`src/rtl/chan_pkg.sv`:
```
// Shared types, constants and helpers for the channel error injector.
package chan_pkg;

  typedef logic [1:0] sym_t;

  typedef enum logic [1:0] {CLEAN, BURST, DONE} chan_state_e;

  // Galois taps for x^16+x^14+x^13+x^11+1 (right-shifting form).
  localparam logic [15:0] LFSR_TAPS         = 16'hB400;
  localparam logic [15:0] LFSR_DEFAULT_SEED = 16'hACE1;

  function automatic logic [15:0] lfsr_next(input logic [15:0] s);
    return (s >> 1) ^ (s[0] ? LFSR_TAPS : 16'h0000);
  endfunction

  function automatic logic [1:0] popcount2(input sym_t m);
    return {m[1] & m[0], m[1] ^ m[0]};
  endfunction

endpackage

```
`src/rtl/chan_lfsr.sv`:
```
// 16-bit Galois LFSR that advances only when step_i is high.
module chan_lfsr
  import chan_pkg::*;
#(
  parameter logic [15:0] SEED = LFSR_DEFAULT_SEED
) (
  input  logic        clk,
  input  logic        rst,
  input  logic        step_i,
  output logic [15:0] state_o
);

  always_ff @(posedge clk or posedge rst) begin
    if (rst) begin
      state_o <= SEED;
    end else if (step_i) begin
      state_o <= lfsr_next(state_o);
    end
  end

endmodule

```
`src/rtl/chan_err_injector.sv`:
```
// Channel stage: registers coded symbols and injects LFSR-driven error bursts
// inside an observation window. Define CHAN_ERR_STATS_EN to keep the counters.
module chan_err_injector
  import chan_pkg::*;
#(
  parameter int          N         = 5,
  parameter int          BURST_LEN = 4,
  parameter int          WINDOW    = 256,
  parameter logic [15:0] SEED      = LFSR_DEFAULT_SEED
) (
  input  logic        clk,
  input  logic        rst,
  input  logic        enable_i,
  input  sym_t        d_in,
  input  logic        inject_en_i,
  output logic        valid_o,
  output sym_t        d_out,
  output sym_t        err_inj_o,
  output logic [15:0] error_count_o,
  output logic [15:0] bad_bit_count_o
);

  localparam logic [15:0] TRIG_MASK = 16'((1 << N) - 1);
  localparam logic [15:0] WIN       = 16'(WINDOW);
  localparam logic [3:0]  BLEN      = 4'(BURST_LEN);

  // Handshake: valid_o is enable_i delayed one cycle; there is no ready, so
  // the consumer must take d_out on every cycle valid_o is high.

  logic [15:0] lfsr;
  chan_state_e state;
  logic [15:0] sym_ct;
  logic [3:0]  burst_ct;

  logic        trigger;
  logic        window_open;
  logic [15:0] sym_ct_nxt;
  logic        window_hit;
  logic        burst_start;
  logic        inject;
  sym_t        mask;
  sym_t        applied;

  chan_lfsr #(.SEED(SEED)) u_lfsr (
    .clk     (clk),
    .rst     (rst),
    .step_i  (enable_i),
    .state_o (lfsr)
  );

  // Trigger and mask come from the pre-step LFSR value.
  assign trigger     = (lfsr & TRIG_MASK) == TRIG_MASK;
  assign mask        = lfsr[15:14];
  assign window_open = sym_ct < WIN;
  assign sym_ct_nxt  = window_open ? sym_ct + 16'd1 : sym_ct;
  assign window_hit  = (state != DONE) && (sym_ct_nxt == WIN);
  assign burst_start = (state == CLEAN) && window_open && inject_en_i && trigger;

  always_comb begin
    inject = 1'b0;
    case (state)
      CLEAN:   inject = burst_start;
      BURST:   inject = inject_en_i;
      default: inject = 1'b0;
    endcase
  end

  assign applied = inject ? mask : 2'b00;

  always_ff @(posedge clk or posedge rst) begin
    if (rst) begin
      state     <= CLEAN;
      sym_ct    <= 16'd0;
      burst_ct  <= 4'd0;
      valid_o   <= 1'b0;
      d_out     <= 2'b00;
      err_inj_o <= 2'b00;
    end else begin
      valid_o <= enable_i;
      if (enable_i) begin
        d_out     <= d_in ^ applied;
        err_inj_o <= applied;
        sym_ct    <= sym_ct_nxt;
        case (state)
          CLEAN: begin
            if (burst_start) begin
              burst_ct <= 4'd1;
              if (BLEN != 4'd1) state <= BURST;
            end
          end
          BURST: begin
            // The slot is consumed even when injection is masked off.
            burst_ct <= burst_ct + 4'd1;
            if (burst_ct + 4'd1 == BLEN) state <= CLEAN;
          end
          default: ;
        endcase
        // Window closure overrides and truncates any burst in flight.
        if (window_hit) state <= DONE;
      end
    end
  end

`ifdef CHAN_ERR_STATS_EN
  logic [15:0] err_ct;
  logic [15:0] bad_ct;
  logic [16:0] bad_sum;

  assign bad_sum = {1'b0, bad_ct} + {15'd0, popcount2(mask)};

  always_ff @(posedge clk or posedge rst) begin
    if (rst) begin
      err_ct <= 16'd0;
      bad_ct <= 16'd0;
    end else if (enable_i && inject) begin
      if (err_ct != 16'hFFFF) err_ct <= err_ct + 16'd1;
      bad_ct <= bad_sum[16] ? 16'hFFFF : bad_sum[15:0];
    end
  end

  assign error_count_o   = err_ct;
  assign bad_bit_count_o = bad_ct;
`else
  assign error_count_o   = 16'd0;
  assign bad_bit_count_o = 16'd0;
`endif

endmodule
```
`config.mk`:
```
export PLATFORM = asap7
export DESIGN_NAME = chan_err_injector
export DESIGN_NICKNAME = d
export VERILOG_FILES = /design/src/rtl/chan_pkg.sv /design/src/rtl/chan_lfsr.sv /design/src/rtl/chan_err_injector.sv
export SDC_FILE = /design/constraint.sdc
export NUM_CORES = 1
export LEC_CHECK = 0
export ABC_AREA = 1
export BUFFER_PORTS_ARGS = -buffer_cell BUFx2_ASAP7_75t_R
export CAP_MARGIN = 20
export CORE_UTILIZATION = 52
export CORNER = WC
export CTS_CLUSTER_DIAMETER = 50
export DETAILED_ROUTE_END_ITERATION = 12
export GPL_ROUTABILITY_DRIVEN = 0
export HOLD_SLACK_MARGIN = 10.0
export PLACE_DENSITY = 0.87
export REMOVE_ABC_BUFFERS = 1
export SLEW_MARGIN = 30
export SYNTH_ARGS = -nofsm -noshare
export SYNTH_HDL_FRONTEND = slang
export SYNTH_HIERARCHICAL = 1
export SYNTH_MINIMUM_KEEP_SIZE = 0
export SYNTH_SLANG_ARGS = --single-unit
```
`constraint.sdc`:
```
# times in ps, capacitances in fF
create_clock -name clk -period 430 [get_ports clk]
set_input_delay 21.5 -clock clk [delete_from_list [all_inputs] [get_ports clk]]
set_output_delay 21.5 -clock clk [all_outputs]
set_load 2 [all_outputs]
```
==> parameters.txt, run 1 <==
Parameter                              Value

Status
  Run status    complete, but fails checks
  Violations in the final reports    setup timing

Final layout
  Final core occ    0.598
  Nets    340
  Post-route non-filler standard cell count    395
  Antenna diodes    0
  Area Growth Syn to Fin    12.1%
  Share of post-route cells with drive strength above 1    0.233

Worst setup path
  Launching point of the worst reg2reg path    sym_ct[8]$_DFFE_PP0P_
  Data arrival time at the worst-slack endpoint    524 ps
  Kind of launch point of the worst setup path    register
  Beginning of the critical path    sym_ct[8]$_DFFE_PP0P_
  Required time at the endpoint of the critical path    507 ps
  Maximum fanout encountered on the critical timing path    5
  Critical Path End Type    register
  WS Path Type    reg -> reg

Floorplan
  Number of rows created at floorplan    30
  I/O pins    43
  Floorplan core area    between 60 and 70 µm²
  Die width    10.3 µm
  Die span in y    about 10 µm
  Effective utilization at floorplan    0.534
  Full die area    approximately 110 µm²

Route
  Amount of wire on M4 after detailed routing    50 µm
  Post-route antenna net violation count    0
  Number of vias in the routed layout    2,195
  WL/cell    between 1 and 1.5 µm
  Count of TritonRoute iterations in the first routing pass    3
  Average vias per placed instance    about 5.6
  Top layer in use    M5
  M3 Routed Length    257 µm
  Wl on M2    196 µm
  Residual DRC count    0
  DRT iter0 DRCs    23
  DRT Wirelength    around 540 µm

Synth
  Number of instances in the synthesized netlist    269
  Post-Synthesis Cell Area    35.5 µm²
  Mean instance size in the synthesized netlist    0.132 µm²
  Ys Warns    33

Power and ir drop
  Cell Int Power    approximately 0.19 mW
  Power share of the sequential group    0.360
  Worst-case vdd ir drop    1.73 mV
  Portion of total power attributed to the clock network    0.122
  Gate power share    0.518
  Power density over the cells    8270 mW/mm²
  Total net switching power    between 0.1 and 0.15 mW
  Leakage    355 nW
  Final Total Pwr    ~0.33 mW
  Switching fraction of total power    0.432

Clock network
  CTS sink cnt    36
  Count of H-tree levels built during CTS    2
  Number of buffers added by the clock tree synthesis step    5
  TritonCTS clock tree    built
  Buffer depth of the longest clock path    2
  Root cell of the clock tree    BUFx2
  Clock insertion delay at the later pin of the skew report    between 70 and 80 ps
  Clock slew at reported path FFs    54 ps

Timing
  Maximum clock frequency    2240 MHz
  Worst setup margin    -17.2 ps
  Setup Viol. Count Final    2
  Fin Clk Skew    8.29 ps
  Max Transition Viols Final    0
  Final-report hold violation count    0
  Post-layout min period    447 ps
  Worst Max-Slew Pin Slew    about 150 ps
  Final worst path period share    1.04
  Unrepaired setup endpoints after global routing    yes
  Slew Limit Headroom    0.522
  Final hold slack    between 15 and 20 ps

Global route
  Global-route wire length before repair    884 µm
  Number of global-route vias before repair    about 2.1k
  Overall track demand over capacity in global routing    0.0671
  Maximum number of pins on one net before global-route repair    29
  Leftover overflow at the end of global routing    0

Place
  Cell total after placement    379
  Post-detail-place hpwl    between 400 and 500 µm
  Port Buf Inserts    10

Run
  Reported max-cap violation count    0

Min path
  Type of the most critical hold path    in -> async
## critical path: stages (launching register included)
cell and delay, ps:
DFFASRHQNx1 109, BUFx6f 45, INVx8 13, NOR3x2 27, BUFx2 41, OAI21x1 23, AOI21x1 19, NAND2x1 25
NOR2x1 24, NAND3x1 38, AOI21x1 28, NAND3x1 37, NAND2x2 17
## area by class of cell
class | instances | area (µm²)
Tap cell | 60 | 1.75
Sequential cell | 36 | 13.6
Clock inverter | 1 | 0.102
Timing Repair Buffer | 33 | 2.73
Tie cell | 68 | 2.97
Clock buffer | 7 | 0.510
Fill cell | 351 | 26.7
Multi-Input combinational cell | 145 | 15.9
Inverter | 45 | 2.19
## stage by stage
step,instance area [µm²],setup TNS (ps),setup WS (ps)
finish,39.8,-33.6,-17.2
global placement,38.4,-6.52,-4.10
detailed placement,38.5,-35.7,-18.3
floorplan,34.6,-140,-71.6
CTS,39.7,-28.3,-14.5
global route,39.8,-66.6,-33.3
## worst paths after layout
path                                                       end  slack (ps)  cells past startpoint
worst max-delay path                      state[0]$_DFFE_PP0P_         -17                     12
worst min-delay path             u_lfsr/state_o[2]$_DFFE_PP0P_          17                      4
worst max register to register            state[0]$_DFFE_PP0P_         -17                     12
worst min register to register        err_inj_o[0]$_DFFE_PP0P_          99                      2
max in group asynchronous       u_lfsr/state_o[15]$_DFFE_PP1P_         334                      4
min in group clk                         sym_ct[5]$_DFFE_PP0P_          21                      3
## metal layers
| layer | global-route usage | up-vias |
|---|---|---|
| M1 | - | 857 |
| M2 | 0.145 | 1192 |
| M3 | 0.131 | 112 |
| M4 | 0.0239 | 34 |
| M5 | 0.0298 | 0 |
| M6 | 0 | 0 |
| M7 | 0 | - |
## cells in the final DEF, fill, tap and decap left out, types with 3 or more instances in the layout
cell / count
AOI21x1: 9
TIEHIx1: 36
XNOR2x2: 6
XOR2x2: 5
DFFASRHQNx1: 36
BUFx6f: 3
NAND2x2: 4
NOR2x1: 36
AND2x2: 4
NAND3x1: 4
OAI21x1: 12
AO21x1: 29
INVx1: 36
NAND2x1: 13
BUFx2: 34
OR3x1: 3
AND3x1: 5
TIELOx1: 32
INVx2: 8
## registers in the layout, indices dropped and copies added (netlist names)
register	count
sym_ct	9
d_out	2
err_inj_o	2
burst_ct	4
state	2
valid_o	1
u_lfsr/state_o	16
## what timing repair did
action | CTS | global route
pin swaps | 12 | 2
resized for setup | 3 | 0
endpoints found under the setup margin | 2 | 2
setup buffers | 2 | 1
hold endpoints to repair | 42 | 0
hold buffers | 5 | 0
## power groups by stage
stage / logic, mW / registers, mW / clock network, mW
after global placement: 0.162 / 0.120 / 0
after floorplan: 0.129 / 0.127 / 0
after CTS: 0.168 / 0.119 / 0.0409
after detailed placement: 0.165 / 0.121 / 0
final: 0.170 / 0.119 / 0.0401
after global routing: 0.179 / 0.120 / 0.0427
(Power assumes the default switching activity.)
==> run 2, diff against run 1 <==
--- a/config.mk
+++ b/config.mk
@@ -16,6 +16,7 @@
 export HOLD_SLACK_MARGIN = 10.0
 export PLACE_DENSITY = 0.87
 export REMOVE_ABC_BUFFERS = 1
+export SKIP_CTS_REPAIR_TIMING = 1
 export SLEW_MARGIN = 30
 export SYNTH_ARGS = -nofsm -noshare
 export SYNTH_HDL_FRONTEND = slang
==> run 2 against run 1 <==
Effect of this change:
- the run still ends with setup timing unresolved
- count of clock-buffer cells in the layout is the same
- power down 0.14%
- core utilization decreased by 0.11 points
- critical endpoint is now state[1]$_DFFE_PP0P_
==> parameters.txt, run 2 (synthesis gave the netlist of run 1 again) <==
Parameter                              Value

Worst setup path
  Kind of launch point of the worst setup path    register (unchanged)
  Largest incremental delay on the critical path    109 ps (about the same)
  Most used cell, CP    NOR3x2
  Buffers plus inverters on the worst setup path    2 (was 3)
  Critical Path End Type    register (unchanged)
  Worst-path cell with the longest stage delay    DFFASRHQNx1 (unchanged)
  Maximum fanout encountered on the critical timing path    6 (was 5)
  Data arrival time at the worst-slack endpoint    503 ps (was 524 ps)
  Worst path cell trace    BUFx6f -> INVx8 -> NOR3x2 -> NAND3x1 -> XOR2x2 -> NAND2x2 -> NOR3x2 -> AOI21x1 -> NOR2x1 -> OAI21x1 (was BUFx6f -> INVx8 -> NOR3x2 -> BUFx2 -> OAI21x1 -> AOI21x1 -> NAND2x1 -> NOR2x1 -> NAND3x1 -> AOI21x1 -> NAND3x1 -> NAND2x2)
  Required time at the endpoint of the critical path    482 ps (was 507 ps)
  WS Path Type    reg -> reg (unchanged)
  Cell family with the largest share of critical-path delay    simple AND/OR/NAND/NOR gates (unchanged)

Power and ir drop
  Switching fraction of total power    0.433 (was 0.432)
  Leakage    354 nW (was 355 nW)
  Gate power share    0.518 (about the same)
  Total net switching power    0.142 mW (about the same)
  Power share of the sequential group    0.361 (was 0.360)
  Worst-case vdd ir drop    1.73 mV (about the same)
  Portion of total power attributed to the clock network    0.121 (was 0.122)
  Cell Int Power    0.186 mW (was 0.187 mW)
  Power density over the cells    8270 mW/mm² (about the same)

Timing
  Final worst path period share    1.05 (was 1.04)
  Final hold slack    16.7 ps (was 16.8 ps)
  Setup Viol. Count Final    2 (unchanged)
  Worst setup margin    -20.9 ps (was -17.2 ps)
  Post-layout min period    451 ps (was 447 ps)
  Max Transition Viols Final    0 (unchanged)
  Maximum clock frequency    2220 MHz (was 2240 MHz)
  Fin Clk Skew    8.12 ps (was 8.29 ps)
  Worst Max-Slew Pin Slew    154 ps (was 153 ps)
  Final-report hold violation count    0 (unchanged)
  Unrepaired setup endpoints after global routing    yes (unchanged)
  Sum of negative setup slack    -40.0 ps (was -33.6 ps)
  Slew Limit Headroom    0.519 (was 0.522)

Final layout
  Nets    339 (was 340)
  Antenna diodes    0 (unchanged)
  Largest registers    u_lfsr/state_o: 16 flops, sym_ct: 9 flops, burst_ct: 4 flops (unchanged)
  Post-route cell area    39.7 µm² (was 39.8 µm²)
  Area Growth Syn to Fin    11.9% (was 12.1%)
  Largest register by flop count    u_lfsr/state_o (unchanged)
  Most frequent cells in the layout    NOR2x1, DFFASRHQNx1, TIEHIx1 (was INVx1, NOR2x1, DFFASRHQNx1, TIEHIx1, BUFx2)
  Share of post-route cells with drive strength above 1    0.234 (was 0.233)
  Max reg flops    16 (unchanged)
  Final core occ    0.597 (was 0.598)

Place
  Port Buf Inserts    10 (unchanged)
  Post-detail-place hpwl    413 µm (unchanged)
  Placed cell areas    38.5 µm² (unchanged)

Floorplan
  Die span in y    10.3 µm (unchanged)
  Full die area    105 µm² (unchanged)
  Number of rows created at floorplan    30 (unchanged)
  Effective utilization at floorplan    0.534 (unchanged)
  Floorplan core area    66.5 µm² (unchanged)
  Die width    10.3 µm (unchanged)
  I/O pins    43 (unchanged)

Global route
  Number of global-route vias before repair    2,024 (was 2,068)
  Maximum number of pins on one net before global-route repair    29 (unchanged)
  Global-route wire length before repair    864 µm (was 884 µm)
  Leftover overflow at the end of global routing    0 (unchanged)
  Overall track demand over capacity in global routing    0.0655 (was 0.0671)

Clock network
  Clock slew at reported path FFs    53 ps (was 54 ps)
  Root cell of the clock tree    BUFx2 (unchanged)
  Clock insertion delay at the later pin of the skew report    78 ps (was 79 ps)
  CTS sink cnt    36 (unchanged)
  Count of H-tree levels built during CTS    2 (unchanged)
  TritonCTS clock tree    built (unchanged)
  Number of buffers added by the clock tree synthesis step    5 (unchanged)
  Buffer depth of the longest clock path    2 (unchanged)

Route
  Post-route antenna net violation count    0 (unchanged)
  Number of vias in the routed layout    2,173 (was 2,195)
  Average vias per placed instance    5.52 (was 5.56)
  Residual DRC count    0 (unchanged)
  DRT Wirelength    534 µm (was 536 µm)
  Count of TritonRoute iterations in the first routing pass    4 (was 3)
  DRT iter0 DRCs    24 (was 23)
  WL/cell    1.36 µm (about the same)

Min path
  Type of the most critical hold path    in -> async (unchanged)

Status
  Run status    complete, but fails checks (unchanged)
  Violations in the final reports    setup timing (unchanged)

Run
  Reported max-cap violation count    0 (unchanged)
-- run 2: cell count changes in the layout (fill, tap and decap cells not counted) --
| cell | before | now |
|---|---|---|
| BUFx3 | 1 | 0 |
| INVx2 | 8 | 9 |
| INVx1 | 36 | 35 |
-- run 2: power groups by stage --
stage	clock (mW)	sequential, mW	combinational (mW)
after detailed placement	0	0.121	0.165
final	0.0398	0.119	0.170
after global placement	0	0.120	0.162
after floorplan	0	0.127	0.129
after CTS	0.0409	0.119	0.166
after global routing	0.0426	0.120	0.178
-- run 2: metrics by stage --
stage | cells | setup slack (ps) | total power [mW]
floorplan | 294 | -71.6 | 0.256
global placement | 379 | -4.10 | 0.283
detailed placement | 379 | -18.3 | 0.286
CTS | 387 | -23.3 | 0.325
global route | 394 | -38.0 | 0.341
finish | 394 | -20.9 | 0.328
-- run 2: routing by layer --
| metal | global-route usage | vias up | part of all wire | wire length (µm) |
|---|---|---|---|---|
| M7 | 0 | - | 0 | 0 |
| M6 | 0 | 0 | 0 | 0 |
| M5 | 0.0294 | 0 | 0.058 | 31 |
| M4 | 0.0243 | 34 | 0.094 | 50 |
| M3 | 0.127 | 117 | 0.49 | 259 |
| M2 | 0.141 | 1167 | 0.36 | 193 |
| M1 | - | 855 | - | - |
-- run 2: worst register-to-register path, stage delays in order, from the launching register on --
cell	delay, ps
DFFASRHQNx1	109
BUFx6f	46
INVx8	15
NOR3x2	28
NAND3x1	44
XOR2x2	52
NAND2x2	23
NOR3x2	28
AOI21x1	33
NOR2x1	29
OAI21x1	20
-- run 2: worst paths after layout --
path | start | end | slack [ps] | depth (start not counted)
max in group asynchronous | rst | u_lfsr/state_o[15]$_DFFE_PP1P_ | 335 | 4
max | sym_ct[8]$_DFFE_PP0P_ | state[1]$_DFFE_PP0P_ | -21 | 10
max reg2reg | sym_ct[8]$_DFFE_PP0P_ | state[1]$_DFFE_PP0P_ | -21 | 10
min | rst | u_lfsr/state_o[12]$_DFFE_PP0P_ | 17 | 4
min reg2reg | err_inj_o[0]$_DFFE_PP0P_ | err_inj_o[0]$_DFFE_PP0P_ | 99 | 2
min in group clk | enable_i | sym_ct[5]$_DFFE_PP0P_ | 22 | 3
-- run 2: layout make-up --
type                       instances  area, µm²
tie                               68       2.97
clock inverter                     1      0.102
sequential                        36       13.6
timing repair buffer              32       2.64
fill                             354       26.8
multi-input combinational        145       15.9
clock buffer                       7      0.510
inverter                          45       2.20
tap                               60       1.75
==> run 3, diff against run 2 <==
--- a/config.mk
+++ b/config.mk
@@ -8,13 +8,13 @@
 export ABC_AREA = 1
 export BUFFER_PORTS_ARGS = -buffer_cell BUFx2_ASAP7_75t_R
 export CAP_MARGIN = 20
-export CORE_UTILIZATION = 52
+export CORE_UTILIZATION = 55
 export CORNER = WC
 export CTS_CLUSTER_DIAMETER = 50
 export DETAILED_ROUTE_END_ITERATION = 12
 export GPL_ROUTABILITY_DRIVEN = 0
 export HOLD_SLACK_MARGIN = 10.0
-export PLACE_DENSITY = 0.87
+export PLACE_DENSITY = 0.88
 export REMOVE_ABC_BUFFERS = 1
 export SKIP_CTS_REPAIR_TIMING = 1
 export SLEW_MARGIN = 30
==> constraint.sdc (replaced) <==
# times in ps, capacitances in fF
create_clock -name clk -period 490 [get_ports clk]
set_input_delay 24.5 -clock clk [delete_from_list [all_inputs] [get_ports clk]]
set_output_delay 24.5 -clock clk [all_outputs]
set_load 2 [all_outputs]
==> run 3 against run 2 <==
Effect of this change:
- the flow now finishes without violations
- critical path type unchanged
- maximum frequency decreased by 5.0%
- via count decreased by 1.1%
- die area fell by 4.4%
- global-route usage is 0.14 points higher
- combinational power shrank 18%
- final cell count decreased by 1.3%
- critical endpoint unchanged
- first-iteration DRC count is 150% higher
- highest routed layer unchanged
- power decreased by 14%
- critical path depth rose by 1
==> parameters.txt, run 3 (synthesis gave the netlist of run 1 again) <==
Parameter                              Value

Worst setup path
  Required time at the endpoint of the critical path    542 ps (was 482 ps)
  Data arrival time at the worst-slack endpoint    527 ps (was 503 ps)
  Kind of launch point of the worst setup path    register (unchanged)
  Critical Path End Type    register (unchanged)
  Maximum fanout encountered on the critical timing path    4 (was 6)
  WS Path Type    reg -> reg (unchanged)

Route
  Residual DRC count    0 (unchanged)
  Amount of wire on M4 after detailed routing    54 µm (was 50 µm)
  DRT iter0 DRCs    59 (was 24)
  WL/cell    1.39 µm (was 1.36 µm)
  DRT Wirelength    540 µm (was 534 µm)
  Number of vias in the routed layout    2,149 (was 2,173)
  Average vias per placed instance    5.52 (about the same)
  Wl on M2    190 µm (was 193 µm)
  Post-route antenna net violation count    0 (unchanged)
  M3 Routed Length    269 µm (was 259 µm)
  Count of TritonRoute iterations in the first routing pass    4 (unchanged)

Place
  Cell total after placement    368 (was 379)
  Port Buf Inserts    10 (unchanged)
  Post-detail-place hpwl    413 µm (about the same)
  Worst setup slack after placement    12.1 ps (was -18.3 ps)

Clock network
  Count of H-tree levels built during CTS    2 (unchanged)
  Clock slew at reported path FFs    60 ps (was 53 ps)
  Number of buffers added by the clock tree synthesis step    5 (unchanged)
  Buffer depth of the longest clock path    2 (unchanged)
  Root cell of the clock tree    BUFx2 (unchanged)
  TritonCTS clock tree    built (unchanged)
  Clock insertion delay at the later pin of the skew report    82 ps (was 78 ps)
  CTS sink cnt    36 (unchanged)

Global route
  Overall track demand over capacity in global routing    0.0668 (was 0.0655)
  Number of global-route vias before repair    1,984 (was 2,024)
  Global-route wire length before repair    863 µm (was 864 µm)
  Leftover overflow at the end of global routing    0 (unchanged)
  Maximum number of pins on one net before global-route repair    33 (was 29)

Timing
  Worst Max-Slew Pin Slew    143 ps (was 154 ps)
  Worst setup margin    15.5 ps (was -20.9 ps)
  Fin Clk Skew    9.15 ps (was 8.12 ps)
  Max Transition Viols Final    0 (unchanged)
  Final worst path period share    0.968 (was 1.05)
  Final-report hold violation count    0 (unchanged)
  Maximum clock frequency    2110 MHz (was 2220 MHz)
  Post-layout min period    475 ps (was 451 ps)
  Setup Viol. Count Final    0 (was 2)
  Slew Limit Headroom    0.552 (was 0.519)
  Final hold slack    20.9 ps (was 16.7 ps)

Final layout
  Antenna diodes    0 (unchanged)
  Count of fill cells added during filler insertion    356 (was 354)
  Nets    336 (was 339)
  Largest register by flop count    u_lfsr/state_o (unchanged)
  Max reg flops    16 (unchanged)
  Largest registers    u_lfsr/state_o: 16 flops, sym_ct: 9 flops, burst_ct: 4 flops (unchanged)
  Most frequent standard cell in the layout excluding fill and tap cells    INVx1
  Most frequent cells in the layout    INVx1, NOR2x1, DFFASRHQNx1, TIEHIx1, TIELOx1 (was NOR2x1, DFFASRHQNx1, TIEHIx1)
  Area Growth Syn to Fin    10.5% (was 11.9%)
  Post-route non-filler standard cell count    389 (was 394)
  Final core occ    0.626 (was 0.597)
  Share of post-route cells with drive strength above 1    0.218 (was 0.234)

Status
  Run status    finished, final reports clean (was complete, but fails checks)

Run
  Reported max-cap violation count    0 (unchanged)

Floorplan
  Effective utilization at floorplan    0.567 (was 0.534)
  Number of rows created at floorplan    29 (was 30)
  I/O pins    43 (unchanged)
  Floorplan core area    62.6 µm² (was 66.5 µm²)
  Full die area    101 µm² (was 105 µm²)
  Die width    10.0 µm (was 10.3 µm)
  Die span in y    10.0 µm (was 10.3 µm)

Power and ir drop
  Leakage    341 nW (was 354 nW)
  Cell Int Power    0.157 mW (was 0.186 mW)
  Power share of the sequential group    0.379 (was 0.361)
  Worst-case vdd ir drop    1.88 mV (was 1.73 mV)
  Portion of total power attributed to the clock network    0.130 (was 0.121)
  Switching fraction of total power    0.442 (was 0.433)
  Total net switching power    0.125 mW (was 0.142 mW)
  Power density over the cells    7220 mW/mm² (was 8270 mW/mm²)
  Final Total Pwr    0.283 mW (was 0.328 mW)
  Gate power share    0.491 (was 0.518)

Min path
  Type of the most critical hold path    in -> reg (was in -> async)
run 3: cell types whose count changed in the layout (fill, tap and decap cells not counted), moves of 2 or more:
cell,previous run,this run
INVx1,35,37
INVx2,9,7
BUFx3,0,4
BUFx6f,3,1
BUFx2,34,29
run 3: critical path: stages, from the launching register on:
cell	delay, ps
DFFASRHQNx1	123
BUFx2	49
NOR2x2	21
AND2x4	36
NAND2x1	16
OAI21x1	27
NAND2x1	32
NAND2x2	29
NOR3x2	30
AOI21x1	32
NOR2x1	27
OAI21x1	21
run 3: final timing paths:
kind                                                     from                             to  slack, ps  cells after the start
max in group asynchronous                                 rst  u_lfsr/state_o[4]$_DFFE_PP0P_        357                      6
worst max-delay path                    sym_ct[0]$_DFFE_PP0P_           state[1]$_DFFE_PP0P_         15                     11
min in group asynchronous                                 rst  u_lfsr/state_o[2]$_DFFE_PP0P_         33                      5
worst min register to register  u_lfsr/state_o[6]$_DFFE_PP1P_  u_lfsr/state_o[5]$_DFFE_PP1P_         97                      2
worst min-delay path                                 enable_i          sym_ct[4]$_DFFE_PP0P_         21                      3
worst max register to register          sym_ct[0]$_DFFE_PP0P_           state[1]$_DFFE_PP0P_         15                     11
run 3: layer usage:
layer,share of wire,vias to the layer above,track usage
M1,-,849,-
M6,0,0,0
M5,0.046,0,0.0272
M2,0.35,1156,0.141
M7,0,-,0
M3,0.50,114,0.132
M4,0.10,30,0.0273
run 3: cell type report:
class | count | area (µm²) | area share
flip-flops and latches | 36 | 13.6 | 0.348
tie cells | 68 | 2.97 | 0.0759
clock buffers | 5 | 0.365 | 0.00930
multi-input cells | 145 | 15.8 | 0.404
well taps | 58 | 1.69 | 0.0432
clock inverters | 3 | 0.277 | 0.00707
repair buffers | 29 | 2.25 | 0.0573
inverters | 45 | 2.17 | 0.0554
run 3: power by group through the flow:
| stage | sequential [mW] | combinational (mW) | clock (mW) |
|---|---|---|---|
| floorplan | 0.112 | 0.113 | 0 |
| global placement | 0.111 | 0.127 | 0 |
| detailed placement | 0.112 | 0.129 | 0 |
| CTS | 0.110 | 0.130 | 0.0372 |
| global route | 0.109 | 0.146 | 0.0394 |
| finish | 0.107 | 0.139 | 0.0368 |
run 3: stage by stage:
stage,setup TNS [ps],cell area [µm²]
2_1_floorplan,-20.5,34.6
5_1_grt,-1.10,39.2
3_3_place_gp,0,37.5
3_5_place_dp,0,37.6
4_1_cts,0,38.2
6_report,0,39.2
